--- src/rtl/decode_stage.sv ---
// ---------------------------------------------------------------------------
// decode_stage
//
// Purpose:
//   Receiving end of the fetch interface. An IF/ID register captures the
//   instruction word, 26-bit control bundle and sequential PC from fetch.
//   Register and immediate fields are extracted from the IF/ID word and
//   registered, together with the bundle and PC, into an ID/EX register
//   that drives execute. Load-use hazards against the instruction in
//   ID/EX stall fetch for one cycle and insert a bubble. Flushes for taken
//   branches and jumps resolved in EX kill both younger stages. A
//   saturating counter tracks load-use stall cycles.
//
// Fetch handshake:
//   Fetch always presents a word (instruction_in/bundle_in/pc_seq_in).
//   pc_enable_out is the ready: a word is accepted into IF/ID on a rising
//   edge where pc_enable_out=1 and flush_in=0. When pc_enable_out=0 fetch
//   must keep presenting the same word. A flush discards whatever fetch
//   presents on that edge; fetch redirects via its own next-PC path.
//
// Ports:
//   clk              in   rising-edge clock
//   reset            in   asynchronous, active-high reset
//   instruction_in   in   [31:0] instruction word from fetch
//   bundle_in        in   [25:0] control bundle from fetch (bit 2 = data_mem_re)
//   pc_seq_in        in   [31:0] PC+4 from fetch
//   flush_in         in   kill younger instructions (taken branch/jump in EX)
//   pc_enable_out    out  fetch PC/ROM advance enable
//   instruction_out  out  [31:0] ID/EX instruction
//   bundle_out       out  [25:0] ID/EX control bundle
//   pc_seq_out       out  [31:0] ID/EX PC+4
//   rs_out           out  [4:0]  field [25:21]
//   rt_out           out  [4:0]  field [20:16]
//   rd_out           out  [4:0]  field [15:11]
//   shamt_out        out  [4:0]  field [10:6]
//   imm_out          out  [15:0] field [15:0]
//   valid_out        out  ID/EX holds a real instruction
//   stall_count_out  out  [STALL_CNT_WIDTH-1:0] saturating load-use stall count
// ---------------------------------------------------------------------------
module decode_stage #(
    parameter logic [31:0] NOP_INSTR       = 32'h3400_0000,
    parameter int          STALL_CNT_WIDTH = 16
) (
    input  logic                       clk,
    input  logic                       reset,
    input  logic [31:0]                instruction_in,
    input  logic [25:0]                bundle_in,
    input  logic [31:0]                pc_seq_in,
    input  logic                       flush_in,
    output logic                       pc_enable_out,
    output logic [31:0]                instruction_out,
    output logic [25:0]                bundle_out,
    output logic [31:0]                pc_seq_out,
    output logic [4:0]                 rs_out,
    output logic [4:0]                 rt_out,
    output logic [4:0]                 rd_out,
    output logic [4:0]                 shamt_out,
    output logic [15:0]                imm_out,
    output logic                       valid_out,
    output logic [STALL_CNT_WIDTH-1:0] stall_count_out
);

    // Fields of the bubble word, used for reset and bubble insertion.
    localparam logic [4:0]  NOP_RS    = NOP_INSTR[25:21];
    localparam logic [4:0]  NOP_RT    = NOP_INSTR[20:16];
    localparam logic [4:0]  NOP_RD    = NOP_INSTR[15:11];
    localparam logic [4:0]  NOP_SHAMT = NOP_INSTR[10:6];
    localparam logic [15:0] NOP_IMM   = NOP_INSTR[15:0];

    localparam logic [STALL_CNT_WIDTH-1:0] STALL_CNT_MAX = '1;
    localparam logic [STALL_CNT_WIDTH-1:0] STALL_CNT_ONE =
        {{(STALL_CNT_WIDTH-1){1'b0}}, 1'b1};

    // Bundle bit that marks a load (data memory read).
    localparam int BUNDLE_MEM_RE = 2;

    // What the pipeline registers do on the coming edge, in priority order.
    typedef enum logic [1:0] {
        ACT_ADVANCE = 2'd0,
        ACT_STALL   = 2'd1,
        ACT_FLUSH   = 2'd2
    } action_t;

    // -----------------------------------------------------------------------
    // IF/ID register
    // -----------------------------------------------------------------------
    logic [31:0] fd_instr;
    logic [25:0] fd_bundle;
    logic [31:0] fd_pc;
    logic        fd_valid;

    // -----------------------------------------------------------------------
    // ID/EX register
    // -----------------------------------------------------------------------
    logic [31:0] ex_instr;
    logic [25:0] ex_bundle;
    logic [31:0] ex_pc;
    logic [4:0]  ex_rs;
    logic [4:0]  ex_rt;
    logic [4:0]  ex_rd;
    logic [4:0]  ex_shamt;
    logic [15:0] ex_imm;
    logic        ex_valid;

    logic [STALL_CNT_WIDTH-1:0] stall_cnt;

    // -----------------------------------------------------------------------
    // Field decode from the IF/ID word
    // -----------------------------------------------------------------------
    logic [4:0]  dec_rs;
    logic [4:0]  dec_rt;
    logic [4:0]  dec_rd;
    logic [4:0]  dec_shamt;
    logic [15:0] dec_imm;

    always_comb begin
        dec_rs    = fd_instr[25:21];
        dec_rt    = fd_instr[20:16];
        dec_rd    = fd_instr[15:11];
        dec_shamt = fd_instr[10:6];
        dec_imm   = fd_instr[15:0];
    end

    // -----------------------------------------------------------------------
    // Load-use hazard
    // The rt match is made for every instruction, whether or not it really
    // reads rt: a spurious one-cycle stall is cheaper than decoding the
    // opcode here. A load into $zero never produces a value worth waiting
    // for, so it never stalls.
    // -----------------------------------------------------------------------
    logic hazard;
    logic rt_is_src;

    always_comb begin
        rt_is_src = (ex_rt == dec_rs) || (ex_rt == dec_rt);
        hazard    = fd_valid && ex_valid && ex_bundle[BUNDLE_MEM_RE] &&
                    (ex_rt != 5'd0) && rt_is_src;
    end

    // Fetch keeps advancing during a flush; it loads the redirect target.
    assign pc_enable_out = ~hazard & ~reset;

    action_t action;

    always_comb begin
        action = ACT_ADVANCE;
        if (flush_in) begin
            action = ACT_FLUSH;
        end else if (hazard) begin
            action = ACT_STALL;
        end
    end

    // -----------------------------------------------------------------------
    // IF/ID update
    // -----------------------------------------------------------------------
    always_ff @(posedge clk or posedge reset) begin
        if (reset) begin
            fd_instr  <= NOP_INSTR;
            fd_bundle <= 26'd0;
            fd_pc     <= 32'd0;
            fd_valid  <= 1'b0;
        end else begin
            case (action)
                ACT_FLUSH: begin
                    fd_instr  <= NOP_INSTR;
                    fd_bundle <= 26'd0;
                    fd_pc     <= 32'd0;
                    fd_valid  <= 1'b0;
                end
                ACT_STALL: begin
                    // Hold: the dependent instruction retries next cycle.
                    fd_instr  <= fd_instr;
                    fd_bundle <= fd_bundle;
                    fd_pc     <= fd_pc;
                    fd_valid  <= fd_valid;
                end
                default: begin
                    fd_instr  <= instruction_in;
                    fd_bundle <= bundle_in;
                    fd_pc     <= pc_seq_in;
                    fd_valid  <= 1'b1;
                end
            endcase
        end
    end

    // -----------------------------------------------------------------------
    // ID/EX update
    // A bubble clears the bundle, so the load that caused a stall no longer
    // looks like a load on the next cycle and the stall lasts one cycle.
    // -----------------------------------------------------------------------
    always_ff @(posedge clk or posedge reset) begin
        if (reset) begin
            ex_instr  <= NOP_INSTR;
            ex_bundle <= 26'd0;
            ex_pc     <= 32'd0;
            ex_rs     <= NOP_RS;
            ex_rt     <= NOP_RT;
            ex_rd     <= NOP_RD;
            ex_shamt  <= NOP_SHAMT;
            ex_imm    <= NOP_IMM;
            ex_valid  <= 1'b0;
        end else begin
            case (action)
                ACT_FLUSH, ACT_STALL: begin
                    ex_instr  <= NOP_INSTR;
                    ex_bundle <= 26'd0;
                    ex_pc     <= 32'd0;
                    ex_rs     <= NOP_RS;
                    ex_rt     <= NOP_RT;
                    ex_rd     <= NOP_RD;
                    ex_shamt  <= NOP_SHAMT;
                    ex_imm    <= NOP_IMM;
                    ex_valid  <= 1'b0;
                end
                default: begin
                    ex_instr  <= fd_instr;
                    ex_bundle <= fd_bundle;
                    ex_pc     <= fd_pc;
                    ex_rs     <= dec_rs;
                    ex_rt     <= dec_rt;
                    ex_rd     <= dec_rd;
                    ex_shamt  <= dec_shamt;
                    ex_imm    <= dec_imm;
                    ex_valid  <= fd_valid;
                end
            endcase
        end
    end

    // -----------------------------------------------------------------------
    // Saturating stall counter: counts load-use stall cycles only; a flush
    // that wins over a hazard is not a stall.
    // -----------------------------------------------------------------------
    always_ff @(posedge clk or posedge reset) begin
        if (reset) begin
            stall_cnt <= '0;
        end else if ((action == ACT_STALL) && (stall_cnt != STALL_CNT_MAX)) begin
            stall_cnt <= stall_cnt + STALL_CNT_ONE;
        end
    end

    // -----------------------------------------------------------------------
    // Outputs
    // -----------------------------------------------------------------------
    assign instruction_out = ex_instr;
    assign bundle_out      = ex_bundle;
    assign pc_seq_out      = ex_pc;
    assign rs_out          = ex_rs;
    assign rt_out          = ex_rt;
    assign rd_out          = ex_rd;
    assign shamt_out       = ex_shamt;
    assign imm_out         = ex_imm;
    assign valid_out       = ex_valid;
    assign stall_count_out = stall_cnt;

endmodule

--- config.mk ---
export PLATFORM = asap7
export DESIGN_NAME = decode_stage
export DESIGN_NICKNAME = d
export VERILOG_FILES = /design/src/rtl/decode_stage.sv
export SDC_FILE = /design/constraint.sdc
export NUM_CORES = 1
export LEC_CHECK = 0
export BUFFER_PORTS_ARGS = -buffer_cell BUFx3_ASAP7_75t_R
export CAP_MARGIN = 25
export CORE_ASPECT_RATIO = 0.9
export CORE_UTILIZATION = 40
export CORNER = WC
export CTS_BUF_LIST = BUFx8_ASAP7_75t_R
export CTS_CLUSTER_SIZE = 14
export DETAILED_ROUTE_END_ITERATION = 12
export HOLD_SLACK_MARGIN = 6.0
export PLACE_DENSITY_LB_ADDON = 0.12
export SKIP_LAST_GASP = 1
export SYNTH_ARGS = -nofsm -noshare
export SYNTH_HDL_FRONTEND = slang
export SYNTH_SLANG_ARGS = --single-unit
--- constraint.sdc ---
# times in ps, capacitances in fF
create_clock -name clk -period 1540 [get_ports clk]
set_input_delay 231 -clock clk [delete_from_list [all_inputs] [get_ports clk]]
set_output_delay 231 -clock clk [all_outputs]
set_load 0.5 [all_outputs]
# Word level (Yosys, flattened, before mapping)
# Cells that the tools add are included.
[word_totals] reg_bits=234 latch_bits=0 ramBits=0 romBits=0 in_bits=93 output_inout_bits=144 word_cells=46 n_memories=0
[op_classes] add_sub_neg=1 n_mul=0 div=0 n_lt_le_gt_ge=0 n_eq_ne=5 n_shift=0 mux=15 bitwise_logic=3 reduce_logical=8
[ops] operator="one-hot mux 32 bit (2 select lines)" n=2
[ops] operator="2-to-1 mux 32 bit" n=2
[ops] operator="one-hot mux 26 bit (2 select lines)" n=1
[ops] operator="2-to-1 mux 26 bit" n=1
[ops] operator="2-to-1 mux 5 bit" n=4
[ops] operator="adder 16 x 1 -> 16 bit, second input constant" n=1
[ops] operator="2-to-1 mux 16 bit" n=1
[ops] operator="!= test 16 bit, second input constant" n=1
[ops] operator="equality test 5 bit" n=2
[ops] operator="logical AND 1 bit" n=5
[ops] operator="nonzero test 5 bit" n=1
[ops] operator="equality test 2 x 1 -> 1 bit, second input constant" n=1
[ops] operator="equality test 2 bit, second input constant" n=1
[ops] operator="2-to-1 mux 1 bit" n=2
[ops] operator="2-to-1 mux 2 bit" n=1
[ops] operator="NOT 1 bit" n=2
[ops] operator="one-hot mux 1 bit (2 select lines)" n=1
[ops] operator="OR reduction 2 bit" n=1
[ops] operator="bitwise AND 1 bit" n=1
[ops] operator="logical OR 1 bit" n=1

# Depth between registers and ports, before layout
[depth] ltp_word=9 ltp_mapped=8 ltp_nobuf=5

# Least setup slack after synthesis
# No wires, ideal clock.
[synth_timing] path_kind="register -> output" startpoint="register fd_instr[23]" endpoint="output pc_enable_out" arrival_time_ps=422.7 required_time_ps=1309.0 slack_ps=886.3 stages_incl_launch_ff=7 n_path_buf=2 path_cell_list="DFFASRHQNx1 -> XOR2x2 -> OR5x1 -> AOI211x1 -> BUFx2 -> BUFx2 -> NOR2x1"
[synth_via] elab_chain_cells=5
[synth_rtl] element="from (decl)" line_no="87" rtl="logic [31:0] fd_instr;"
[synth_rtl] element="from (signal assigned)" line_no="173" rtl="fd_instr <= fd_instr;"
[synth_rtl] element="from (signal assigned)" line_no="179" rtl="fd_instr <= instruction_in;"
[synth_rtl] element="equality test 5 bit" line_no="135" rtl="rt_is_src = (ex_rt == dec_rs) || (ex_rt == dec_rt);"
[synth_rtl] element="logical OR 1 bit" line_no="135"
[synth_rtl] element="logical AND 1 bit" line_no="137" rtl="(ex_rt != 5'd0) && rt_is_src;"
[synth_rtl] element="NOT 1 bit" line_no="141" rtl="assign pc_enable_out = ~hazard & ~reset;"
[synth_rtl] element="bitwise AND 1 bit" line_no="141"
[synth_rtl] element="to (decl)" line_no="50" rtl="output logic pc_enable_out,"
# No other way between the ends.

# Worst setup path after layout
[layout_timing] startpoint="register fd_instr[18]" endpoint="output pc_enable_out"
# Same word-level chain as after synthesis.

==> run summary <==
Dividing total power by cell area gives a power density of about 1300 mW/mm^2. The first-pass GRT wire length is 3935 microns. The number of remaining DRC errors came out at 0. Leaving out fill and tap cells, the most frequent cell in the layout is BUFx3_ASAP7_75t_R. The sum of overflow across all layers after global routing is 0. The post-synthesis register bit count came out at roughly 200. The proportion of total power due to net switching came out at between 30 and 40%. Static timing analysis puts the maximum clock frequency at 1.233 GHz. The top cell type's share of synthesized area came out at 60.76%. The worst-case reg-to-reg path depth came out at 8.

The adder and majority cell fraction of the synthesized area is 0%. TritonCTS built the clock tree. The sequential-to-total area share from yosys stat came out at between 60% and 70%. The slew of the pin with the lowest slew margin is 276.1 ps. STA classifies the critical path startpoint as a register. Sorting the synthesized cells by area gives the leading types as DFFASRHQNx1_ASAP7_75t_R, OAI22x1_ASAP7_75t_R, NOR2x1_ASAP7_75t_R. The clock share of power is roughly 42%. On the critical path, the stage with the largest delay is an instance of DFFASRHQNx1_ASAP7_75t_R. Setup total negative slack on the finished layout was measured at 0 ps. The finished layout holds 1252 standard cells, fillers aside.

The library cell with the largest summed area after synthesis is DFFASRHQNx1_ASAP7_75t_R. The sequential fraction of design power is around 44%. 0 antenna diodes ended up in the layout.

Clock skew on the completed layout was measured at around 7.9 ps. The number of port buffers is 236. The smallest clock period supported by the final layout is computed as 811.2 ps. The reported net switching power came out at 0.06797 mW.

The die width is between 20 and 25 microns. Clock latency on the worst-skew pair, taken at its later pin, is about 94 ps. The tightest min-delay check is of the register to register type. Relative to the synthesized area, the layout overhead comes to 28.21%. For hold timing, the worst endpoint is bundle_out[6].

In this run the remaining antenna-violating nets after routing total 0. The share of final-layout standard cells stronger than drive strength 1 came out at a little over a quarter. After technology mapping, the gate count stands at 732. The signal on the critical path passes through XOR2x2 > OR5x1 > AOI211x1 > BUFx6f > NOR2x1 > BUFx3. The clock-pin slew on the worst setup and hold paths came out at between 30 and 40 ps. The synthesized area per cell is about 0.17 sq um. The final number of max-transition violations is 0. The post-synthesis share of cell area spent on xor and xnor gates is under 10%. The post-cts resize count came out at 0. The placed wire-length estimate is about 1700 microns. The post-synthesis compound-gate area fraction is about 11%.

The total number of vias came out at around 8000. The internal power is around 0.14 mW. The headroom to the max-slew limit came out at a little over an eighth. The critical path class is register to output pin. By area, the combinational part of the netlist is dominated by simple AND/OR/NAND/NOR gates.

Along the worst hold path, the cell count comes to 1. The number of detailed-route iterations in the first pass is 3. The worst endpoint data arrival time came out at 580 ps.

The global-route usage over all layers is between 7 and 8%. The total instance count after detailed placement is 1220. The worst stage delay on the critical path came out at 116 ps. The clock net sink count came out at ~200. The combinational cell fraction of total power came out at between 10% and 20%. The CTS H-tree depth is 4. Row generation in the floorplan step produced a little over 60 rows. The post-synthesis cell type count is 26.

The maximum number of pins on one net before global-route repair came out at 84. Overall power consumption after layout is estimated at approximately 0.21 mW. The warning count from the yosys run is 1. The final weighted congestion of routability-driven global placement is ~0.54. The core box area came out at about 300 sq um. Across the run, the number of max-cap violations was 0.

In this design, the largest share of critical-path delay is due to buffers and inverters. The largest fanout on the critical path came out at 70. Data on the critical path is required at its endpoint by ~1300 ps. The routed wire length per instance came out at roughly 2 microns. In the finished design, the share of the clock period the worst path needs comes to a little over half. The source of the worst hold timing path is fd_bundle[6]. The worst register-to-register path ends at fd_pc[20].

The clock passes through at most 2 buffers. In this run the critical register-to-register path is launched from fd_instr[18]. The number of hold-repair buffers added at the cts stage is 0. The floorplan step defined a die boundary enclosing 383.2 sq um. The number of clock buffers added by TritonCTS is 17.

The number of DRC markers after the initial detailed-route iteration came out at between 200 and 250. The leakage power is 1530 nW. The number of global-route vias before repair came to 7392. After clock tree synthesis, the setup repair step added 0 buffers. Summing all multi-input logic gate instances after layout gives 37.44 sq um. The count of endpoints failing setup in the final report is 0. The root buffer cell chosen for the clock tree is BUFx8_ASAP7_75t_R. The number of top-level pins is between 200 and 250. The y dimension of the die came out at between 15 and 20 microns. After Yosys synthesis, and, or, nand and nor cells account for between 10% and 20% of the synthesized area. Setup repair after global routing left no endpoint under its margin. The kind of end point of the critical path is an output pin. In the layout the commonest cells are BUFx3_ASAP7_75t_R, DFFASRHQNx1_ASAP7_75t_R, TIEHIx1_ASAP7_75t_R, INVx1_ASAP7_75t_R, NOR2x1_ASAP7_75t_R. The vias per cell came out at 6.262. Across all register-to-register paths, the minimum setup slack is roughly 780 ps. The post-synthesis cell area is 123.5 sq um.

The final-report hold violation count came out at 0. Together, buffers and inverters on the worst path number 2. After filler insertion, the fill cell instance count of the layout stands at between 1500 and 2000. Across the VDD grid, the largest voltage drop is about 0.73 mV. The area used by sequential logic in the layout is approximately 75 sq um.

For this run, the post-layout net count is around 1200. The run finished with clean final reports. The initial utilization of the core area, before any placement, comes to roughly two fifths. The total detailed-routing wirelength came out at 2497 microns.
## cell usage after synthesis
cell	instances
DFFASRHQNx1_ASAP7_75t_R	198
INVx1_ASAP7_75t_R	113
NOR2x1_ASAP7_75t_R	98
NAND2x1_ASAP7_75t_R	88
OAI22x1_ASAP7_75t_R	87
BUFx2_ASAP7_75t_R	60
BUFx3_ASAP7_75t_R	14
XOR2x2_ASAP7_75t_R	10
OR3x1_ASAP7_75t_R	8
XNOR2x2_ASAP7_75t_R	8
AND3x1_ASAP7_75t_R	7
AND5x1_ASAP7_75t_R	7
AOI21x1_ASAP7_75t_R	7
OR4x1_ASAP7_75t_R	4
AND4x1_ASAP7_75t_R	3
BUFx6f_ASAP7_75t_R	3
OA21x2_ASAP7_75t_R	3
OR5x1_ASAP7_75t_R	3
AND2x2_ASAP7_75t_R	2
NAND3x1_ASAP7_75t_R	2
NOR3x1_ASAP7_75t_R	2
AO21x1_ASAP7_75t_R	1
AOI211x1_ASAP7_75t_R	1
OAI21x1_ASAP7_75t_R	1
OR2x2_ASAP7_75t_R	1
TIEHIx1_ASAP7_75t_R	1
## routing by layer
layer / up-vias / global-route usage, % / wire length, microns / part of all wire, %
M7: - / 0 / 0 / 0
M1: 2839 / - / - / -
M4: 129 / 3.536 / 240 / 9.6
M5: 0 / 2.155 / 99 / 4.0
M6: 0 / 0 / 0 / 0
M2: 4431 / 18.74 / 986 / 39
M3: 441 / 15.18 / 1170 / 47
## cell type report
cell class	instances	share of cell area, %
multi-input cells	343	23.64
repair buffers	246	13.70
well taps	122	2.246
clock inverters	14	2.384
flip-flops and latches	198	47.39
tie cells	198	5.469
inverters	113	3.176
clock buffers	18	1.989
## power groups by stage
| stage | sequential [mW] | clock (mW) | combinational, mW |
|---|---|---|---|
| final | 0.0896 | 0.0868 | 0.0288 |
| after global routing | 0.0898 | 0.0915 | 0.0308 |
| after CTS | 0.0896 | 0.0884 | 0.0292 |
| after detailed placement | 0.0918 | 0 | 0.0291 |
| after global placement | 0.0917 | 0 | 0.0290 |
| after floorplan | 0.0918 | 0 | 0.0183 |
## through the flow
step                      utilization [%]  cell area [sq um]  hold slack, ps  setup WS [ps]
final                               52.07              158.4           83.10          728.8
after global routing                52.07              158.4           84.98          700.3
after CTS                           52.07              158.4           84.19          722.1
after detailed placement            49.79              151.4           85.74          780.4
after global placement              49.79              151.4           85.16          787.2
after floorplan                         -              132.1           81.74          94.08
## worst max-delay path by stage
stage	endpoint	from	slack, ps	cells past startpoint
2_1_floorplan	fd_instr[26]	reset	94	1
3_3_place_gp	fd_pc[24]	flush_in	787	6
3_5_place_dp	fd_pc[20]	flush_in	780	6
4_1_cts	pc_enable_out	fd_instr[18]	722	6
5_1_grt	pc_enable_out	fd_instr[18]	700	6
6_report	pc_enable_out	fd_instr[18]	729	6
## sequential cells by signal (all words and copies together), names as in the netlist
| signal | cells |
|---|---|
| fd_valid | 1 |
| pc_seq_out | 32 |
| rs_out | 4 |
| rt_out | 4 |
| bundle_out | 26 |
| fd_instr | 32 |
| imm_out | 15 |
| valid_out | 1 |
| fd_pc | 32 |
| stall_count_out | 16 |
| fd_bundle | 26 |
| instruction_out | 9 |
## logic make-up (layout without fill, tap and decap cells)
| kind of cell | after synthesis | count (layout) |
|---|---|---|
| XOR/XNOR | 18 | 18 |
| other | 1 | 198 |
| flip-flops | 198 | 198 |
| AND/OR/NAND/NOR | 225 | 225 |
| buffers and inverters | 190 | 391 |
| AO/OA/AOI/OAI | 100 | 100 |
## worst register-to-register path: stages (launching register included)
cell	delay [ps]
DFFASRHQNx1_ASAP7_75t_R	116
XOR2x2_ASAP7_75t_R	54
OR5x1_ASAP7_75t_R	84
NAND2x1_ASAP7_75t_R	28
BUFx2_ASAP7_75t_R	79
NAND3x1_ASAP7_75t_R	32
BUFx5_ASAP7_75t_R	109
BUFx3_ASAP7_75t_R	160
OAI22x1_ASAP7_75t_R	58
(Power assumes the default switching activity.)
